[src/rtl/color_map2d_stream_if.sv]
// Stream bundle for color_map2d_stream.
// Purpose: groups the input beat (x, y, mode, in_last with valid/ready) and
// the output beat (r, g, b, out_last with valid/ready) into one interface.
// Modports:
//   master - the producer/consumer side (drives the input beat and out_ready)
//   slave  - the colour mapper (accepts input beats, produces output beats)
interface color_map2d_stream_if #(
  parameter int W  = 8,
  parameter int OW = 8
);
  logic          in_valid;
  logic          in_ready;
  logic [W-1:0]  x;
  logic [W-1:0]  y;
  logic [1:0]    mode;
  logic          in_last;
  logic          out_valid;
  logic          out_ready;
  logic [OW-1:0] r;
  logic [OW-1:0] g;
  logic [OW-1:0] b;
  logic          out_last;

  modport master (
    output in_valid, x, y, mode, in_last, out_ready,
    input  in_ready, out_valid, r, g, b, out_last
  );

  modport slave (
    input  in_valid, x, y, mode, in_last, out_ready,
    output in_ready, out_valid, r, g, b, out_last
  );
endinterface

[src/rtl/color_map2d_stream.sv]
// color_map2d_stream: maps a coordinate pair (x, y) to an RGB colour using
// one of four colour maps chosen per beat by mode. Two-stage valid/ready
// pipeline: S1 captures the beat, S2 holds the computed colour.
// Ports:
//   clk - clock, rising edge
//   rst - asynchronous active-high reset
//   s   - stream bundle (slave side): in_valid/in_ready/x/y/mode/in_last in,
//         out_valid/out_ready/r/g/b/out_last out
module color_map2d_stream #(
  parameter int W  = 8,
  parameter int OW = 8
) (
  input logic                clk,
  input logic                rst,
  color_map2d_stream_if.slave s
);

  logic          s1_valid;
  logic          s2_valid;
  logic          adv1;
  logic          adv2;

  logic [W-1:0]  s1_x_reg;
  logic [W-1:0]  s1_y_reg;
  logic [1:0]    s1_mode_reg;
  logic          s1_last_reg;

  logic [OW-1:0] r_reg;
  logic [OW-1:0] g_reg;
  logic [OW-1:0] b_reg;
  logic          last_reg;

  logic [OW-1:0] r_next;
  logic [OW-1:0] g_next;
  logic [OW-1:0] b_next;

  logic [W:0]    sum;
  logic [W-1:0]  d;
  logic [OW-1:0] avg;
  logic [OW-1:0] dv;
  logic [OW-1:0] xt;
  logic [OW-1:0] yt;
  logic [OW-1:0] t;
  logic          h;

  // S2 may load when empty or when its beat leaves; S1 likewise relative to S2.
  assign adv2       = !s2_valid || s.out_ready;
  assign adv1       = !s1_valid || adv2;
  assign s.in_ready = adv1;

  assign s.out_valid = s2_valid;
  assign s.r         = r_reg;
  assign s.g         = g_reg;
  assign s.b         = b_reg;
  assign s.out_last  = last_reg;

  // Colour arithmetic on the S1 beat; the top OW bits of each quantity are used.
  assign sum = {1'b0, s1_x_reg} + {1'b0, s1_y_reg};
  assign d   = (s1_x_reg > s1_y_reg) ? (s1_x_reg - s1_y_reg) : (s1_y_reg - s1_x_reg);
  assign avg = sum[W -: OW];
  assign dv  = d[W-1 -: OW];
  assign xt  = s1_x_reg[W-1 -: OW];
  assign yt  = s1_y_reg[W-1 -: OW];
  assign h   = avg[OW-1];
  assign t   = {avg[OW-2:0], 1'b0};

  // Low-order bits dropped by the truncations above are intentionally unused.
  logic unused_bits;
  assign unused_bits = ^{sum, d, s1_x_reg, s1_y_reg};

  always_comb begin
    r_next = '0;
    g_next = '0;
    b_next = '0;
    case (s1_mode_reg)
      2'd0: begin
        r_next = xt;
        g_next = yt;
        b_next = ~avg;
      end
      2'd1: begin
        r_next = avg;
        g_next = avg;
        b_next = avg;
      end
      2'd2: begin
        // Sign of x - y selects the channel; equal coordinates give black.
        if (s1_x_reg > s1_y_reg) begin
          r_next = dv;
        end else if (s1_y_reg > s1_x_reg) begin
          b_next = dv;
        end
      end
      default: begin
        // Heat ramp: lower half blue->green, upper half green->red.
        if (!h) begin
          g_next = t;
          b_next = ~t;
        end else begin
          r_next = t;
          g_next = ~t;
        end
      end
    endcase
  end

  always_ff @(posedge clk or posedge rst) begin
    if (rst) begin
      s1_valid    <= 1'b0;
      s2_valid    <= 1'b0;
      s1_x_reg    <= '0;
      s1_y_reg    <= '0;
      s1_mode_reg <= '0;
      s1_last_reg <= 1'b0;
      r_reg       <= '0;
      g_reg       <= '0;
      b_reg       <= '0;
      last_reg    <= 1'b0;
    end else begin
      if (adv1) begin
        s1_valid <= s.in_valid;
      end
      // Data registers only load with a real beat so idle stages stay quiet.
      if (adv1 && s.in_valid) begin
        s1_x_reg    <= s.x;
        s1_y_reg    <= s.y;
        s1_mode_reg <= s.mode;
        s1_last_reg <= s.in_last;
      end
      if (adv2) begin
        s2_valid <= s1_valid;
      end
      if (adv2 && s1_valid) begin
        r_reg    <= r_next;
        g_reg    <= g_next;
        b_reg    <= b_next;
        last_reg <= s1_last_reg;
      end
    end
  end

endmodule

[src/flat_wrapper.sv]
// flat-port wrapper written by rule: the top's interface ports become plain ports
module color_map2d_stream_flat 
#(
  parameter int W  = 8,
  parameter int OW = 8
)
  (clk, rst, s_in_valid, s_x, s_y, s_mode, s_in_last, s_out_ready, s_in_ready, s_out_valid, s_r, s_g, s_b, s_out_last);
  color_map2d_stream_if #(.W(W), .OW(OW)) s_i ();
  input logic clk;
  input logic rst;
  input wire logic [$bits(s_i.in_valid)-1:0] s_in_valid;
  input wire logic [$bits(s_i.x)-1:0] s_x;
  input wire logic [$bits(s_i.y)-1:0] s_y;
  input wire logic [$bits(s_i.mode)-1:0] s_mode;
  input wire logic [$bits(s_i.in_last)-1:0] s_in_last;
  input wire logic [$bits(s_i.out_ready)-1:0] s_out_ready;
  output wire logic [$bits(s_i.in_ready)-1:0] s_in_ready;
  output wire logic [$bits(s_i.out_valid)-1:0] s_out_valid;
  output wire logic [$bits(s_i.r)-1:0] s_r;
  output wire logic [$bits(s_i.g)-1:0] s_g;
  output wire logic [$bits(s_i.b)-1:0] s_b;
  output wire logic [$bits(s_i.out_last)-1:0] s_out_last;
  assign s_i.in_valid = s_in_valid;
  assign s_i.x = s_x;
  assign s_i.y = s_y;
  assign s_i.mode = s_mode;
  assign s_i.in_last = s_in_last;
  assign s_i.out_ready = s_out_ready;
  assign s_in_ready = s_i.in_ready;
  assign s_out_valid = s_i.out_valid;
  assign s_r = s_i.r;
  assign s_g = s_i.g;
  assign s_b = s_i.b;
  assign s_out_last = s_i.out_last;
  color_map2d_stream #(.W(W), .OW(OW)) u_core (.clk(clk), .rst(rst), .s(s_i));
endmodule
[config.mk]
export PLATFORM = asap7
export DESIGN_NAME = color_map2d_stream_flat
export DESIGN_NICKNAME = d
export VERILOG_FILES = /design/src/rtl/color_map2d_stream_if.sv /design/src/rtl/color_map2d_stream.sv /design/src/flat_wrapper.sv
export SDC_FILE = /design/constraint.sdc
export NUM_CORES = 1
export LEC_CHECK = 0
export ABC_AREA = 0
export BUFFER_PORTS_ARGS = -buffer_cell BUFx2_ASAP7_75t_R
export CAP_MARGIN = 20
export CORE_MARGIN = 0.5
export CORE_UTILIZATION = 35
export CORNER = TC
export CTS_BUF_LIST = BUFx4_ASAP7_75t_R BUFx8_ASAP7_75t_R BUFx16f_ASAP7_75t_R
export DETAILED_ROUTE_END_ITERATION = 8
export GPL_ROUTABILITY_DRIVEN = 1
export PLACE_DENSITY = 0.65
export SLEW_MARGIN = 0
export SYNTH_ARGS = -nofsm -noshare
export SYNTH_HDL_FRONTEND = slang
export SYNTH_SLANG_ARGS = --single-unit
[constraint.sdc]
# times in ps, capacitances in fF
create_clock -name clk -period 560 [get_ports clk]
set_clock_uncertainty 5 [all_clocks]
set_input_delay 56 -clock clk [delete_from_list [all_inputs] [get_ports clk]]
set_output_delay 56 -clock clk [all_outputs]
set_load 0.5 [all_outputs]
* After elaboration in Yosys (flattened, before gate mapping)
Cells that the tools add are included.
** Word-level totals
- Register bits after elaboration :: 46
- Input bits :: 23
- Output and inout port bits :: 27
- Logic and storage cells :: 36
** Operators by class
- Add/sub/neg operators :: 3
- $lt $le $gt $ge :: 2
- Eq/ne operators :: 2
- Mux-type cells :: 10
- Bitwise gates (word level) :: 2
- Reduce and logical (&&, ||, !) cells :: 7
** Operators with widths (count)
- $pmux 8 s3 :: 3
- $mux 8 :: 7
- $gt 8x8->1 :: 2
- $not 8->8 :: 2
- $sub 8x8->8 :: 2
- $add 8x8->9 :: 1
- $eq 2x1->1 const B :: 1
- $eq 2x2->1 const B :: 1
- $logic_and 1x1->1 :: 2
- $logic_not 1->1 :: 2
- $logic_not 2->1 :: 1
- $logic_or 1x1->1 :: 2

* Depth between registers and ports, before layout
Gate-level depths: netlist of run 1.
- Depth after elaboration :: 5
- Mapped depth :: 12
- Depth with buffers taken out :: 12

* Least setup slack after synthesis of run 1
No wires, ideal clock.
- Path kind :: reg-to-reg
- Start :: register u_core.s1_y_reg[1]
- End :: register u_core.r_reg[6], in the netlist u_core.s.r[6]
- Library setup time :: 27.9 ps
- Data arrival time :: 382.7 ps
- Required time :: 527.1 ps
- Path slack :: 144.4 ps
- Cell stages (with the launch flop) :: 10
- Buffers on the path :: 0
- Period minus slack after synthesis :: 415.6 ps
- Cell sequence :: DFFASRHQNx1 > FAx1 > FAx1 > MAJx2 > MAJx2 > OA21x2 > XNOR2x2 > OA21x2 > OA211x2 > AOI22x1
** Between the ends
- Cells in the longest elaborated chain, start to end :: 4
- Elaborated cells between the ends (all ways) :: 8
- Classes of those cells :: 3 x add/sub; 1 x order compare; 4 x mux
** RTL lines
- start: declaration :: line color_map2d_stream.sv:24 : logic [W-1:0] s1_y_reg;
- start signal: assignment :: line color_map2d_stream.sv:126 : s1_y_reg <= s.y;
- $sub 8x8->8 or $gt 8x8->1 (tied branches) :: line color_map2d_stream.sv:59, color_map2d_stream.sv:88
- $mux 8 :: line color_map2d_stream.sv:59 : assign d = (s1_x_reg > s1_y_reg) ? (s1_x_reg - s1_y_reg) : (s1_y_reg - s1_x_reg);
- $mux 8 :: line color_map2d_stream.sv:88 : if (s1_x_reg > s1_y_reg) begin
- $pmux 8 s3 * :: line color_map2d_stream.sv:75 : case (s1_mode_reg)
- end signal: assignment :: line color_map2d_stream.sv:134 : r_reg <= r_next;
- end: declaration :: line color_map2d_stream.sv:28 : logic [OW-1:0] r_reg;
Every way passes the cells marked *; elsewhere a longest branch is shown, timed or not.
A chain may end at the register's enable or synchronous reset.

* Worst setup path in the final report of run 1
- Start :: register u_core.s1_y_reg[1]
- End :: register u_core.r_reg[1], in the netlist u_core.s.r[1]
Same word-level chain as after synthesis.

==> qor.yml, run 1 <==
setup_path:
  critPathLaunch: "u_core.s1_y_reg[1]"
  path_max_fanout: 8
  cp-end-kind: "flop"
  required_ps: 594
  cpMaxStageDelayCell: "FAx1"
  setup.worst_path.class: "reg2reg"
  r2r-start: "u_core.s1_y_reg[1]"
  critical_path.max_stage_delay_ps: 139
  crit_family: "adder cells"
  worstSetupStartpointType: "flop"
  path_buf_inv: 0
  cp.arrival_ps: 474
  crit_chain: "FAx1 > FAx1 > AO21x1 > AO21x1 > OA211x2 > AOI22x1"
route:
  wl_m2_um: 448
  drc: 0
  drt-total-wl_um: 1010
  detail_route.wl_per_cell_um: 1.87
  vias: 3571
  final_antenna_net_count: 0
  drt_iter0_drc: 133
  dr_wl_m3_um: 472
  wl_m4_um: 63
  via_per_inst: 6.64
  dr.pass1.iters: 4
die:
  fp.dieW_um: 13.0
  die_area_um2: 169
  start_util_pct: 35.6
  die_y_um: 13.0
  ioPinCount: 50
  row_count: 44
  core_area_um2: 142
clock_network:
  h-tree-depth: 2
  cts-buffers-inserted: 5
  root_buffer: "BUFx4"
  clk_latency_ps: 59
  cts_setup_buffers: 0
  cts.sinks: 46
  tritoncts: "built"
  clk_pin_slew_worst_paths_ps: 27
  ctsLongestPathBuffers: 2
global_route:
  globalRoute.busiestLayer: "M2"
  grt-ovfl-total: 0
  grt_use_total_pct: 7.57
  grt_pass1_vias: 3227
  gr-usage-m2_pct: 19.4
  m4_usage_pct: 2.00
  grt_pass1_wl_um: 1620
  grt_max_degree: 47
  gr-usage-m3_pct: 13.9
place:
  hpwl_um: 789
  io_buffers: 49
  postPlaceCellArea_um2: 56.5
  gp_congestion: 0.565
power:
  finalPower_w: 0.000453
  p_switching_w: 0.000170
  cellLeakagePower_nw: 35.7
  switching_share_pct: 37.4
  p_per_area_nw_per_um2: 7910
  power_frac_seq_pct: 33.4
  combPwrFrac_pct: 55.0
  intPower_w: 0.000283
  peakVddDrop_v: 0.00152
  pwr-share-clk_pct: 11.6
synthesis:
  synth_flop_cell: "DFFASRHQNx1"
  synth_area_um2: 50.5
  synth_seq_area_share_pct: 34.6
  avgSynthCellArea_um2: 0.136
  synthDistinctLibCells: 38
  async_flop_share_pct: 100
  yosys_warnings: 1
  ys_ff_latch: 46
  syn_inst: 372
cells_and_area:
  drive_above_1_share_pct: 41.1
  fin_area_um2: 57.3
  antenna_cells: 0
  finalNetCount: 478
  layout_commonest_cell: "INVx1"
  nFillCells: 755
  mostFrequentLayoutCells: "51 x INVx1, 50 x BUFx2, 46 x DFFASRHQNx1, 46 x TIEHIx1, 41 x OA21x2"
  area_growth_pct: 13.6
timing:
  final.setup.tns_ps: 0
  max_slew.worst_pin.slew_ps: 233
  rsz0062_at_grt: "false"
  slew_headroom_pct: 27.1
  hold_viol_final: 0
  min_period_ps: 440
  report.final.setup_viol: 0
  fmax_mhz: 2270
  drv_slew: 0
  final.period_utilization_pct: 78.6
job:
  maxCapViolations: 0
min_path:
  hold_start: "s_y[5]"
  hp-class: "in2reg"
run_status:
  status: "finished, final reports clean"
-- power groups by stage --
stage	registers, W	logic, W	clock network [W]
floorplan	0.000144	0.000220	0
global placement	0.000154	0.000248	0
detailed placement	0.000154	0.000250	0
CTS	0.000152	0.000250	0.0000535
global route	0.000153	0.000262	0.0000563
finish	0.000151	0.000249	0.0000525
-- synth_stat cells, types with 7 or more instances --
| master | n | area share (%) |
|---|---|---|
| OAI21x1 | 11 | 2.5 |
| NAND2x1 | 25 | 4.3 |
| AO221x1 | 8 | 2.3 |
| DFFASRHQNx1 | 46 | 35 |
| MAJx2 | 12 | 3.1 |
| AO21x1 | 27 | 4.7 |
| XNOR2x2 | 17 | 5.4 |
| XOR2x2 | 7 | 2.2 |
| OA211x2 | 15 | 3.5 |
| AND2x2 | 14 | 2.4 |
| INVx1 | 52 | 4.5 |
| OA21x2 | 41 | 8.3 |
| AOI22x1 | 8 | 2.3 |
| OR2x2 | 10 | 1.7 |
| OA22x2 | 7 | 2.0 |
| BUFx2 | 17 | 2.5 |
-- final cells by class --
cell class | count | area, µm² | share of cell area [%]
timing repair buffer | 50 | 3.65 | 6.36
sequential | 46 | 17.4 | 30.4
tie | 46 | 2.01 | 3.51
clock buffer | 7 | 0.714 | 1.25
tap | 88 | 2.57 | 4.48
inverter | 53 | 2.35 | 4.10
multi-input combinational | 248 | 28.6 | 49.9
-- cells by family (layout without fill, tap and decap cells) --
group	after synthesis	after routing	share of synthesized area, %
buffers and inverters	77	110	8.70
AND/OR/NAND/NOR	67	67	11.9
flip-flops	46	46	34.6
adder cells (fa/ha/maj)	17	17	5.14
AO/OA/AOI/OAI	137	137	30.9
XOR/XNOR	27	27	8.67
other	1	46	0.0867
-- through the flow --
stage          utilization [%]  hold WS [ps]  std cells  worst slack (ps)
6_report                  40.4          10.1        538               120
5_1_grt                   40.4          7.25        538               106
4_1_cts                   40.4          2.47        537               120
3_5_place_dp              39.9          52.9        530               120
3_3_place_gp              39.9          53.2        530               129
2_1_floorplan                -          47.8        417               144
-- routing by layer --
| metal | part of all wire [%] | vias to the layer above |
|---|---|---|
| M7 | 0 | - |
| M6 | 0 | 0 |
| M5 | 2.2 | 0 |
| M4 | 6.3 | 31 |
| M3 | 47 | 164 |
| M2 | 44 | 2009 |
| M1 | - | 1367 |
-- worst paths after layout --
path                                       to  slack (ps)  cells past startpoint
max                             u_core.s.r[1]         120                      6
min                        u_core.s1_y_reg[5]          10                      2
max reg2reg                     u_core.s.r[1]         120                      6
min reg2reg                     u_core.s.g[0]          52                      1
max in group asynchronous  u_core.s1_x_reg[1]         462                      2
min in group asynchronous  u_core.s1_last_reg          22                      2
-- repair_timing --
action,CTS,global route
hold buffers,0,1
hold endpoints to repair,0,1
gates resized for setup,0,0
Note: power is estimated with default switching activity, not from simulation.
==> run 2, diff against run 1 <==
Settings changed: PLACE_DENSITY 0.65 to 0.67.
Clock period 560 ps to 370 ps, I/O delays scaled along.
==> run 2 against run 1 <==
First-iteration DRC count increased by 18%; highest routed layer unchanged; combinational power increased by 79%; sequential share of layout area down 2.8 points; critical path depth increased by 4; hold slack worse by 1.7 ps; the run now ends with setup timing unresolved; largest cell class unchanged.
==> qor.yml, run 2 (same netlist as run 1, synthesis figures left out) <==
setup_path:
  crit_family: "adder cells"
  setup.worst_path.class: "reg2reg"
  r2r-start: "u_core.s1_y_reg[0]"
  cp-end-kind: "flop"
  cpMaxStageDelayCell: "DFFASRHQNx1"
  r2r_end: "u_core.s.r[6]"
  critical_path.max_stage_delay_ps: 65  # -74 ps
  critPathLaunch: "u_core.s1_y_reg[0]"
  required_ps: 404  # -189 ps
  worstSetupStartpointType: "flop"
  reg2reg_depth: 10  # +4
  cp.arrival_ps: 426  # -48 ps
  path_max_fanout: 4  # -4
  path_buf_inv: 0  # unchanged
  r2r_slack_ps: -22  # -141 ps
  crit_chain: "OR2x2 > FAx1 > FAx1 > MAJx2 > MAJx2 > OA21x2 > XNOR2x2 > OA21x2 > OA211x2 > AOI22x1"
cells_and_area:
  area_growth_pct: 25.3
  layout_commonest_cell: "BUFx2"
  mostFrequentLayoutCells: "71 x BUFx2, 49 x INVx1, 46 x DFFASRHQNx1, 46 x TIEHIx1"
  antenna_cells: 0  # unchanged
  nFillCells: 757  # +0.26%
  instances_no_fill: 604  # +12%
  finalNetCount: 543  # +14%
  fin_util_pct: 44.6  # +4.2 points
  drive_above_1_share_pct: 49.2  # +8.1 points
power:
  finalPower_w: 0.000748  # +65%
  power_frac_seq_pct: 29.3  # -4.1 points
  intPower_w: 0.000473  # +67%
  pwr-share-clk_pct: 11.3  # -0.3 points
  p_switching_w: 0.000275  # +62%
  combPwrFrac_pct: 59.4  # +4.4 points
  peakVddDrop_v: 0.00323  # +110%
  switching_share_pct: 36.7  # -0.71 points
  cellLeakagePower_nw: 42.8  # +20%
  p_per_area_nw_per_um2: 11800  # +50%
timing:
  hold_viol_final: 0  # unchanged
  final.period_utilization_pct: 106  # +27 points
  final.setup.tns_ps: -115  # -115 ps
  final.setup.worst_slack_ps: -21.9  # -141 ps
  drv_slew: 0  # unchanged
  fmax_mhz: 2550  # +12%
  rsz0062_at_grt: "true"
  slew_headroom_pct: 38.0  # +11 points
  max_slew.worst_pin.slew_ps: 198  # -35.0 ps
  report.final.setup_viol: 10  # +10
  min_period_ps: 392  # -48.5 ps
route:
  dr_wl_m3_um: 500  # +5.9%
  final_antenna_net_count: 0  # unchanged
  wl_m4_um: 77  # +22%
  vias: 3865  # +8.2%
  dr.pass1.iters: 3  # -1
  drt_iter0_drc: 157  # +18%
  wl_m2_um: 441  # -1.6%
  via_per_inst: 6.40  # -3.6%
  detail_route.wl_per_cell_um: 1.72  # -8.1%
  drc: 0  # unchanged
  drt-total-wl_um: 1040  # +3.2%
global_route:
  grt_pass1_vias: 3487  # +8.1%
  grt_pass1_wl_um: 1670  # +3.6%
  grt_use_total_pct: 7.85  # +0.27 points
  grt_max_degree: 47  # unchanged
  grt-ovfl-total: 0  # unchanged
die:
  die_area_um2: 169  # unchanged
  fp.dieW_um: 13.0  # unchanged
  ioPinCount: 50  # unchanged
  die_y_um: 13.0  # unchanged
  row_count: 44  # unchanged
  core_area_um2: 142  # unchanged
  start_util_pct: 35.6  # unchanged
clock_network:
  clk_pin_slew_worst_paths_ps: 27  # about the same
  clk_latency_ps: 59  # about the same
  root_buffer: "BUFx4"
  h-tree-depth: 2  # unchanged
  tritoncts: "built"
  cts.sinks: 46  # unchanged
  cts-buffers-inserted: 5  # unchanged
  ctsLongestPathBuffers: 2  # unchanged
run_status:
  violations: "setup timing"
  status: "finished with violations"
place:
  io_buffers: 49  # unchanged
  hpwl_um: 833  # +5.6%
  dp_slack_ps: -25.7  # -146 ps
  dp.cells: 563  # +6.2%
  gp_congestion: 0.564  # -0.21%
min_path:
  min_delay_path_depth: 3  # +1
  hp-class: "in2reg"
  hold_start: "s_mode[0]"
  hold_path_end: "u_core.s1_mode_reg[0]"
job:
  maxCapViolations: 0  # unchanged
-- run 2: cell count changes in the layout (fill, tap and decap cells not counted) --
cell and delta:
INVx1 -2, BUFx4 -2, NOR3x2 +1, BUFx8 +1, BUFx2 +21, AND2x4 +1
BUFx3 +41, AND2x2 -1, INVx4 +1, INVx2 +3, NOR3x1 -1, BUFx6f +3
-- run 2: per-layer routing --
metal  vias to the layer above  part of all wire [%]  track usage [%]
M7                           -                     0                0
M6                           0                     0                0
M5                           0                   1.8             1.86
M4                          31                   7.4             1.83
M3                         195                    48             14.8
M2                        2138                    42             19.9
M1                        1501                     -                -
-- run 2: cell type report --
cell class / instances / area [µm²] / share of cell area (%)
inverters: 53 / 2.38 / 3.76
tie cells: 46 / 2.01 / 3.18
clock inverters: 2 / 0.146 / 0.231
flip-flops and latches: 46 / 17.4 / 27.6
repair buffers: 115 / 9.20 / 14.6
well taps: 88 / 2.57 / 4.06
clock buffers: 6 / 0.685 / 1.08
multi-input cells: 248 / 28.8 / 45.5
-- run 2: what timing repair did --
| item | 4_1_cts | 5_1_grt |
|---|---|---|
| setup endpoints to repair | 9 | 18 |
| endpoints found under the hold margin | 20 | 0 |
| resized for setup | 2 | 2 |
| pin swaps | 10 | 11 |
| hold buffers | 21 | 0 |
| cloned | 0 | 1 |
| setup buffers | 6 | 6 |
-- run 2: per-stage QoR --
stage          hold slack, ps  area, µm²
3_3_place_gp             49.1       59.5
6_report                 8.34       63.2
2_1_floorplan            28.8       52.5
4_1_cts                  7.49       62.5
5_1_grt                  4.63       63.2
3_5_place_dp             49.6       59.5
-- run 2: power by group through the flow --
stage	Sequential [W]	Combinational (W)	Clock, W
2_1_floorplan	0.000219	0.000334	0
3_3_place_gp	0.000224	0.000419	0
3_5_place_dp	0.000224	0.000423	0
4_1_cts	0.000220	0.000435	0.0000859
5_1_grt	0.000222	0.000466	0.0000902
6_report	0.000219	0.000445	0.0000844
-- run 2: worst max path at each step --
| stage | cells past startpoint | to | slack (ps) |
|---|---|---|---|
| after global placement | 10 | u_core.s.r[6] | -21 |
| final | 10 | u_core.s.r[6] | -22 |
| after floorplan | 9 | u_core.s.r[6] | -45 |
| after CTS | 10 | u_core.s.r[6] | -25 |
| after detailed placement | 10 | u_core.s.r[6] | -26 |
| after global routing | 10 | u_core.s.r[6] | -36 |
-- run 2: tightest hold or removal path, delay by kind of cell --
kind / cells / cell delay [ps]
buffers and inverters: 2 / 32
AOI/OAI and AO/OA: 1 / 22
==> run 3, diff against run 2 <==
Settings changed: CELL_PAD_IN_SITES_DETAIL_PLACEMENT set to 0, CELL_PAD_IN_SITES_GLOBAL_PLACEMENT set to 1, PLACE_DENSITY 0.67 to 0.77.
==> run 3 against run 2 <==
The run still ends with setup timing unresolved; non-clock buffer count down 1; largest power group unchanged; hold slack better by 1.2 ps; flip-flop and latch count unchanged; critical path type unchanged; combinational power is essentially flat; routed wire length grew 3.6%; clock power fell by 6.5%; critical path depth stayed put; first-iteration DRC count decreased by 41%.
==> qor.yml, run 3 (same netlist as run 1, synthesis figures left out) <==
power:
  peakVddDrop_v: 0.00284  # -12%
  p_per_area_nw_per_um2: 11800  # -0.24%
  finalPower_w: 0.000745  # -0.49%
  cellLeakagePower_nw: 42.7  # -0.22%
timing:
  final.period_utilization_pct: 104  # -1.5 points
  fmax_mhz: 2590  # +1.5%
  hold_viol_final: 0  # unchanged
  max_slew.worst_pin.slew_ps: 199  # +0.278 ps
  report.final.setup_viol: 8  # -2
  final.setup.worst_slack_ps: -16.2  # +5.70 ps
  min_period_ps: 386  # -5.70 ps
  drv_slew: 0  # unchanged
  rsz0062_at_grt: "true"
  final.setup.tns_ps: -61.2  # +53.8 ps
  slew_headroom_pct: 37.9  # -0.087 points
setup_path:
  r2r_slack_ps: -16  # +6 ps
  required_ps: 404  # about the same
  path_max_fanout: 3  # -1
  cp-end-kind: "flop"
  setup.worst_path.class: "reg2reg"
  crit_family: "adder cells"
  cpMaxStageDelayCell: "DFFASRHQNx1"
  path_buf_inv: 0  # unchanged
  worstSetupStartpointType: "flop"
  cp.arrival_ps: 420  # -6 ps
  crit_chain: "OR2x2 > FAx1 > FAx1 > MAJx2 > MAJx2 > OA21x2 > XNOR2x2 > OA21x2 > OA211x2 > AOI22x1"
  critical_path.max_stage_delay_ps: 64  # about the same
place:
  postPlaceCellArea_um2: 59.6  # +0.15%
  io_buffers: 49  # unchanged
  dp.cells: 564  # +0.18%
  hpwl_um: 837  # +0.50%
  gp_congestion: 0.559  # -0.89%
clock_network:
  cts.sinks: 46  # unchanged
  cts-buffers-inserted: 5  # unchanged
  clk_latency_ps: 58  # about the same
  h-tree-depth: 2  # unchanged
  ctsLongestPathBuffers: 2  # unchanged
  tritoncts: "built"
  root_buffer: "BUFx4"
  clk_pin_slew_worst_paths_ps: 25  # -2 ps
global_route:
  grt_max_degree: 47  # unchanged
  grt_use_total_pct: 8.14  # +0.29 points
  grt_pass1_vias: 3515  # +0.80%
  grt_pass1_wl_um: 1740  # +3.8%
  grt-ovfl-total: 0  # unchanged
min_path:
  hp-class: "in2reg"
route:
  vias: 3833  # -0.83%
  drc: 0  # unchanged
  final_antenna_net_count: 0  # unchanged
  detail_route.wl_per_cell_um: 1.79  # +3.9%
  dr.pass1.iters: 4  # +1
  via_per_inst: 6.37  # -0.50%
  drt_iter0_drc: 92  # -41%
  drt-total-wl_um: 1080  # +3.6%
cells_and_area:
  fin_util_pct: 44.5  # -0.11 points
  mostFrequentLayoutCells: "71 x BUFx2, 49 x INVx1, 46 x DFFASRHQNx1, 46 x TIEHIx1, 41 x OA21x2"
  instances_no_fill: 602  # -0.33%
  drive_above_1_share_pct: 48.8  # -0.39 points
  finalNetCount: 542  # -0.18%
  antenna_cells: 0  # unchanged
  fin_area_um2: 63.0  # -0.25%
  nFillCells: 724  # -4.4%
  layout_commonest_cell: "BUFx2"
  area_growth_pct: 24.9
die:
  die_area_um2: 169  # unchanged
  fp.dieW_um: 13.0  # unchanged
  ioPinCount: 50  # unchanged
  row_count: 44  # unchanged
  die_y_um: 13.0  # unchanged
  start_util_pct: 35.6  # unchanged
  core_area_um2: 142  # unchanged
job:
  maxCapViolations: 0  # unchanged
run_status:
  status: "finished with violations"
  violations: "setup timing"
## run 3: cell count changes in the layout (fill, tap and decap cells not counted), sizes merged
cell	before	now
INV	55	53
## run 3: layout make-up
cell class / instances / area, µm² / share of cell area, %
well taps: 88 / 2.57 / 4.07
inverters: 53 / 2.38 / 3.77
tie cells: 46 / 2.01 / 3.19
flip-flops and latches: 46 / 17.4 / 27.7
multi-input cells: 248 / 28.8 / 45.6
clock buffers: 7 / 0.714 / 1.13
repair buffers: 114 / 9.17 / 14.5
## run 3: path summary, 6_finish.rpt
kind	start	endpoint	cells past startpoint
setup / recovery	u_core.s1_y_reg[0]	u_core.s.r[6]	10
hold / removal	s_y[4]	u_core.s1_y_reg[4]	3
setup reg to reg	u_core.s1_y_reg[0]	u_core.s.r[6]	10
hold reg to reg	u_core.s.b[1]	u_core.s.b[1]	1
max in group asynchronous	rst	u_core.s1_x_reg[1]	2
min in group asynchronous	rst	u_core.s.r[7]	2
## run 3: what timing repair did
action / CTS / global route
setup buffers: 3 / 6
gates resized for setup: 2 / 4
hold buffers: 21 / 0
setup endpoints to repair: 8 / 18
hold endpoints to repair: 20 / 0
pin swaps: 18 / 17
gates cloned: 0 / 1
## run 3: report_power, final
| part | internal, W | switching (W) |
|---|---|---|
| clock network | 0.0000341 | 0.0000448 |
| registers | 0.000191 | 0.0000277 |
| logic | 0.000249 | 0.000198 |
## run 3: metal layers
| layer | global-route usage [%] | vias up | routed length, µm | part of all wire, % |
|---|---|---|---|---|
| M2 | 20.3 | 2102 | 459 | 43 |
| M3 | 15.7 | 205 | 514 | 48 |
| M7 | 0 | - | 0 | 0 |
| M1 | - | 1497 | - | - |
| M4 | 2.07 | 27 | 82 | 7.6 |
| M5 | 1.64 | 2 | 19 | 1.8 |
| M6 | 0 | 0 | 0 | 0 |
## run 3: worst reg2reg max path: stages, from the launching register on
cell,delay [ps]
DFFASRHQNx1,64
OR2x2,30
FAx1,36
FAx1,32
MAJx2,34
MAJx2,29
OA21x2,28
XNOR2x2,28
OA21x2,27
OA211x2,40
AOI22x1,14
## run 3: metrics by stage
| step | setup slack, ps | hold WS (ps) |
|---|---|---|
| after floorplan | -45.2 | 28.8 |
| after detailed placement | -24.2 | 49.6 |
| final | -16.2 | 9.59 |
| after CTS | -21.5 | 9.21 |
| after global placement | -21.2 | 49.0 |
| after global routing | -28.8 | 5.85 |
